$ cat src/rtl/issue_stage.sv
// Issue/rename stage: register file, rename tags, operand resolve, RS feed.
// Define ISSUE_COMMIT_BYPASS_EN to forward same-cycle commits into resolve.
module issue_stage #(
  parameter int TAG_W = 4,
  parameter int NREG  = 32
) (
  input  logic             clk_in,
  input  logic             rst_in,
  input  logic             rdy_in,
  input  logic             dec_valid,
  output logic             dec_ready,
  input  logic [5:0]       dec_op,
  input  logic [4:0]       dec_rs1,
  input  logic [4:0]       dec_rs2,
  input  logic [4:0]       dec_rd,
  input  logic             dec_use_rs1,
  input  logic             dec_use_rs2,
  input  logic [31:0]      dec_imm,
  input  logic [31:0]      dec_pc,
  input  logic             dec_is_c,
  input  logic [TAG_W-1:0] dec_rob_id,
  input  logic             rs_full,
  output logic             to_rs,
  output logic [5:0]       op_type,
  output logic             j_out,
  output logic             k_out,
  output logic [31:0]      vj_out,
  output logic [31:0]      vk_out,
  output logic [TAG_W-1:0] qj_out,
  output logic [TAG_W-1:0] qk_out,
  output logic [TAG_W-1:0] dest_out,
  output logic [31:0]      imm_out,
  output logic [31:0]      pc_out,
  output logic             is_c_out,
  input  logic             rs_to_rob,
  input  logic [TAG_W-1:0] rs_dest,
  input  logic [31:0]      rs_value,
  input  logic             lsb_to_rs,
  input  logic [TAG_W-1:0] lsb_rob_id,
  input  logic [31:0]      lsb_value,
  input  logic             commit_valid,
  input  logic [4:0]       commit_rd,
  input  logic [TAG_W-1:0] commit_rob_id,
  input  logic [31:0]      commit_value,
  input  logic             clear_all
);

  typedef struct packed {
    logic [5:0]       op;
    logic             j;
    logic             k;
    logic [31:0]      vj;
    logic [31:0]      vk;
    logic [TAG_W-1:0] qj;
    logic [TAG_W-1:0] qk;
    logic [TAG_W-1:0] dest;
    logic [31:0]      imm;
    logic [31:0]      pc;
    logic             is_c;
  } ent_t;

  typedef struct packed {
    logic             rdy;
    logic [31:0]      v;
    logic [TAG_W-1:0] q;
  } opnd_t;

  logic [31:0]      val_q [NREG];
  logic [31:0]      val_d [NREG];
  logic [TAG_W-1:0] tag_q [NREG];
  logic [TAG_W-1:0] tag_d [NREG];
  logic [NREG-1:0]  busy_q;
  logic [NREG-1:0]  busy_d;
  logic             out_valid_q;
  logic             out_valid_d;
  ent_t             ent_q;
  ent_t             ent_d;

  opnd_t src1;
  opnd_t src2;
  opnd_t snp_j;
  opnd_t snp_k;
  logic  stall;
  logic  acc;

  // RS broadcast wins over LSB when both carry the same tag
  function automatic opnd_t catch_bcast(input logic [TAG_W-1:0] q);
    opnd_t o;
    o   = '0;
    o.q = q;
    if (rs_to_rob && rs_dest == q) begin
      o.rdy = 1'b1;
      o.v   = rs_value;
      o.q   = '0;
    end else if (lsb_to_rs && lsb_rob_id == q) begin
      o.rdy = 1'b1;
      o.v   = lsb_value;
      o.q   = '0;
    end
    return o;
  endfunction

  function automatic opnd_t resolve(
    input logic       use_r,
    input logic [4:0] r
  );
    opnd_t o;
    o = '0;
    if (!use_r || r == 5'd0) begin
      o.rdy = 1'b1;
    end else if (!busy_q[r]) begin
      o.rdy = 1'b1;
      o.v   = val_q[r];
    end else begin
      o = catch_bcast(tag_q[r]);
`ifdef ISSUE_COMMIT_BYPASS_EN
      if (!o.rdy && commit_valid && commit_rd == r &&
          commit_rob_id == tag_q[r]) begin
        o.rdy = 1'b1;
        o.v   = commit_value;
        o.q   = '0;
      end
`endif
    end
    return o;
  endfunction

`ifndef ISSUE_COMMIT_BYPASS_EN
  // a source only the commit port could satisfy waits one cycle
  function automatic logic commit_wait(
    input logic       use_r,
    input logic [4:0] r
  );
    logic [TAG_W-1:0] t;
    t = tag_q[r];
    return use_r && r != 5'd0 && busy_q[r] &&
           !(rs_to_rob && rs_dest == t) &&
           !(lsb_to_rs && lsb_rob_id == t) &&
           commit_valid && commit_rd == r && commit_rob_id == t;
  endfunction
`endif

  assign src1  = resolve(dec_use_rs1, dec_rs1);
  assign src2  = resolve(dec_use_rs2, dec_rs2);
  assign snp_j = catch_bcast(ent_q.qj);
  assign snp_k = catch_bcast(ent_q.qk);

`ifdef ISSUE_COMMIT_BYPASS_EN
  assign stall = 1'b0;
`else
  assign stall = commit_wait(dec_use_rs1, dec_rs1) |
                 commit_wait(dec_use_rs2, dec_rs2);
`endif

  assign dec_ready = !rst_in && rdy_in && !clear_all &&
                     (!out_valid_q || !rs_full) && !stall;
  assign to_rs     = rdy_in && out_valid_q && !rs_full && !clear_all;
  assign acc       = dec_valid && dec_ready;

  always_comb begin
    out_valid_d = out_valid_q;
    ent_d       = ent_q;
    busy_d      = busy_q;
    val_d       = val_q;
    tag_d       = tag_q;
    if (rdy_in) begin
      if (clear_all) begin
        out_valid_d = 1'b0;
      end else if (acc) begin
        out_valid_d = 1'b1;
        ent_d.op    = dec_op;
        ent_d.j     = src1.rdy;
        ent_d.vj    = src1.v;
        ent_d.qj    = src1.q;
        ent_d.k     = src2.rdy;
        ent_d.vk    = src2.v;
        ent_d.qk    = src2.q;
        ent_d.dest  = dec_rob_id;
        ent_d.imm   = dec_imm;
        ent_d.pc    = dec_pc;
        ent_d.is_c  = dec_is_c;
      end else if (to_rs) begin
        out_valid_d = 1'b0;
      end else if (out_valid_q) begin
        if (!ent_q.j && snp_j.rdy) begin
          ent_d.j  = 1'b1;
          ent_d.vj = snp_j.v;
          ent_d.qj = snp_j.q;
        end
        if (!ent_q.k && snp_k.rdy) begin
          ent_d.k  = 1'b1;
          ent_d.vk = snp_k.v;
          ent_d.qk = snp_k.q;
        end
      end
      if (commit_valid && commit_rd != 5'd0) begin
        val_d[commit_rd] = commit_value;
        if (tag_q[commit_rd] == commit_rob_id &&
            !(acc && dec_rd == commit_rd))
          busy_d[commit_rd] = 1'b0;
      end
      if (acc && dec_rd != 5'd0) begin
        busy_d[dec_rd] = 1'b1;
        tag_d[dec_rd]  = dec_rob_id;
      end
      if (clear_all)
        busy_d = '0;
    end
  end

  always_ff @(posedge clk_in or posedge rst_in) begin
    if (rst_in) begin
      out_valid_q <= 1'b0;
      ent_q       <= '0;
      busy_q      <= '0;
      for (int i = 0; i < NREG; i++) begin
        val_q[i] <= '0;
        tag_q[i] <= '0;
      end
    end else begin
      out_valid_q <= out_valid_d;
      ent_q       <= ent_d;
      busy_q      <= busy_d;
      for (int i = 0; i < NREG; i++) begin
        val_q[i] <= val_d[i];
        tag_q[i] <= tag_d[i];
      end
    end
  end

  assign op_type  = ent_q.op;
  assign j_out    = ent_q.j;
  assign k_out    = ent_q.k;
  assign vj_out   = ent_q.vj;
  assign vk_out   = ent_q.vk;
  assign qj_out   = ent_q.qj;
  assign qk_out   = ent_q.qk;
  assign dest_out = ent_q.dest;
  assign imm_out  = ent_q.imm;
  assign pc_out   = ent_q.pc;
  assign is_c_out = ent_q.is_c;

endmodule

$ cat config.mk
export PLATFORM = asap7
export DESIGN_NAME = issue_stage
export DESIGN_NICKNAME = d
export VERILOG_FILES = /design/src/rtl/issue_stage.sv
export SDC_FILE = /design/constraint.sdc
export NUM_CORES = 2
export LEC_CHECK = 0
export ABC_CLOCK_PERIOD_IN_PS = 5530
export BUFFER_PORTS_ARGS = -buffer_cell BUFx2_ASAP7_75t_R
export CORE_UTILIZATION = 26
export CORNER = TC
export DETAILED_ROUTE_END_ITERATION = 10
export GPL_ROUTABILITY_DRIVEN = 0
export HOLD_SLACK_MARGIN = 10.0
export PLACE_DENSITY = 0.41
export SLEW_MARGIN = 0
export SYNTH_ARGS = -nofsm -noshare
export SYNTH_HDL_FRONTEND = slang
export SYNTH_SLANG_ARGS = --single-unit
$ cat constraint.sdc
# times in ps, capacitances in fF
create_clock -name clk_in -period 5530 [get_ports clk_in]
set_clock_uncertainty 10 [all_clocks]
set_input_delay 829.5 -clock clk_in [delete_from_list [all_inputs] [get_ports clk_in]]
set_output_delay 829.5 -clock clk_in [all_outputs]
set_load 1 [all_outputs]
==> metrics.txt <==
status=finished, violations left; failing checks=slew limit; die area=0.00512 mm²; post-CTS setup buffers=0; Longest Clk Path Bufs=4; fmax=approximately 0.42 GHz; fin crit share=0.432; placed cells=roughly 11000; Worst-Skew Late Latency=roughly 130 ps; Hold Path Cell Cnt=1; Remaining Overflow, GRT=0; IO Count=around 370; Compound-Gate Fraction of Synth Area=0.336; relative slew slack=-0.0807; RSZ-0062 raised after global routing=false; reg-to-reg slack, setup=roughly 4700 ps; VDD IR-drop max=0.313 mV; minimum clock period=roughly 2400 ps; Worst EP required=4691 ps; LEAKAGE=just under 1000 nW; Hold WS=47.6 ps; RR Endpoint=vk_out[28]; worst hold endpoint=busy_q[8]; main combinational cell family by area after synthesis=compound AO/OA/AOI/OAI gates; Syn Inst Count=between 9000 and 10000; mapped cell area=roughly 0.0013 mm²; vias in the first global route=between 80000 and 90000; worst reg2reg startpoint=tag_q[52]; hold violation total from the final report=0; Layout fillers=22000; Total GRT Usage=0.118; asr flop ratio synth=1.00; FF+latch count, synth=1298; post-synthesis simple-gate area fraction=0.176; number of diodes=0; worst min path class=flop to flop; pin count of the biggest net entering global routing=155; Syn Area/Cell=approximately 0.13 µm²; CTS resizes=0; max-cap viol count=0; final slew viol count=between 50 and 60; synthesis-to-finish area growth=8.15%; Core Util, Final=0.282; critical path class=primary input to primary output; Rows=between 200 and 300; worst hold path startpoint=busy_q[8]; Cell Count, Final, Fillers Out=11500; Worst Tran Pin Value=around 350 ps; PwrDens=646 mW/mm²; Sink Count=around 1300; Detailed Route WL=between 50000 and 60000 µm; Adder-Cell Fraction of Synth Area=0; Startpoint Class=primary input; Die Ht=71.6 µm; Initial Util=0.261; ratio of cells with drive above 1 in the final layout=0.320; CTS tree=done; setup TNS=0 ps; via count=approximately 110k; first-pass GRT wire length=69900 µm; H-Tree Level Count=3; post-DP HPWL=32500 µm; CP max FO=74; Main synth FF type=DFFASRHQNx1; DRT iter0 DRCs=roughly 2800; Ys Warns=1; die width=a little over 70 µm; final setup vio count=0; area share of xor/xnor cells in the synthesized design=0.00778; count of input and output buffers=~360; Critical Path AT=between 1500 and 2000 ps; layout net count=10900; Critical Path End Type=primary output; routed length per placed instance=approximately 4.6 µm; Unique masters post-synth=42; Post-route DRC=0; Worst-path clk slew=16 ps; cts hold-fix bufs=0; R2R cell count=12; clock buffer count from CTS=88; core footprint=roughly 0.0048 mm²; first drt pass iteration count=5; post-DR vias/cell=roughly 9.3; post-route ant nets=0; CTS Root Cell=BUFx16f; register area share after synthesis=0.391
[sequential cells by signal, summed over array words and instances, names as in the netlist]
name	count
qj_out	4
dest_out	4
pc_out	32
op_type	6
out_valid_q	1
j_out	1
is_c_out	1
tag_q	124
imm_out	32
busy_q	32
k_out	1
vj_out	32
val_q	992
qk_out	4
vk_out	32
[per-layer routing]
layer	GRT usage	part of all wire	up-vias	wire, µm
M5	0.0143	0.018	8	957
M7	0	0	-	0
M2	0.280	0.39	64600	20600
M1	-	-	34300	-
M3	0.239	0.48	7772	25400
M6	0	0.000075	0	4
M4	0.0443	0.12	546	6260
[power by group]
group | internal, mW | switching (mW) | total, mW
sequential | 0.295 | 0.0309 | 0.326
clock | 0.176 | 0.116 | 0.292
combinational | 0.131 | 0.128 | 0.260
total | 0.602 | 0.276 | 0.878
[per-stage QoR]
stage,worst slack (ps),power (mW),cell area [µm²]
after detailed placement,3160,0.588,1310
after floorplan,1038,0.559,1310
after global routing,3120,0.902,1360
final,3144,0.878,1360
after CTS,3157,0.879,1360
after global placement,3154,0.587,1310
[cell families (layout without fill, tap and decap cells)]
logic type | count (synthesis) | in the layout
flops | 1298 | 1298
compound gates | 3963 | 3963
other cells | 1 | 1298
simple gates | 2506 | 2506
xor+xnor | 61 | 61
buf+inv | 1844 | 1587
[how the worst max path moves through the flow]
stage | startpoint | endpoint | slack (ps) | cells past startpoint
final | dec_rs2[0] | dec_ready | 3144 | 15
after detailed placement | dec_rs2[0] | dec_ready | 3160 | 15
after global routing | dec_rs2[0] | dec_ready | 3120 | 15
after floorplan | rst_in | busy_q[0] | 1038 | 1
after CTS | dec_rs2[0] | dec_ready | 3157 | 15
after global placement | dec_rs2[0] | dec_ready | 3154 | 15
[area by class of cell]
cell class	count	area [µm²]	share of cell area
inverter	832	36.8	0.0271
timing repair buffer	601	51.8	0.0381
tie	1298	56.8	0.0417
tap	773	22.5	0.0166
clock buffer	122	42.9	0.0315
sequential	1298	492	0.362
clock inverter	32	3.62	0.00266
multi-input combinational	6530	654	0.481
[synth_stat cells (58+ instances only)]
library cell	instances	area [µm²]
NOR2x1	122	10.7
OR4x1	58	5.92
AOI21x1	79	9.21
NAND2x1	1492	131
AO22x1	166	21.8
AO21x1	970	84.9
OA21x2	1381	141
AO221x1	69	10.1
AND2x2	116	10.1
AND3x1	139	12.2
OR3x1	483	42.3
OAI21x1	130	15.2
OA211x2	1033	120
DFFASRHQNx1	1298	492
OAI22x1	58	8.46
BUFx2	969	70.6
INVx1	830	36.3
[worst max-delay path: stages]
cell and delay, ps:
BUFx8 36, BUFx3 96, BUFx3 90, NAND2x1 18
OA211x2 44, OR3x1 30, AND3x1 20, OR3x1 39
NAND2x1 21, INVx2 45, AND5x1 53, OA21x2 75
OR4x1 57, INVx1 12, BUFx2 20
[layout by cell type, fill, tap and decap left out, drive strengths merged, types with 8 or more instances in the layout]
| cell | n |
|---|---|
| XOR2 | 33 |
| DFFASRHQN | 1298 |
| AO33 | 8 |
| TIEHI | 1298 |
| AND4 | 43 |
| AND3 | 139 |
| OA31 | 8 |
| INV | 861 |
| OR4 | 58 |
| AOI22 | 10 |
| NAND2 | 1492 |
| AOI21 | 79 |
| OAI21 | 130 |
| OR2 | 29 |
| OAI22 | 58 |
| BUF | 723 |
| XNOR2 | 28 |
| AND2 | 118 |
| AO221 | 69 |
| AO32 | 32 |
| OA21 | 1381 |
| AO21 | 970 |
| AO22 | 166 |
| AND5 | 11 |
| OA22 | 8 |
| NOR2 | 125 |
| OR3 | 483 |
| OA211 | 1033 |
(Power assumes the default switching activity.)
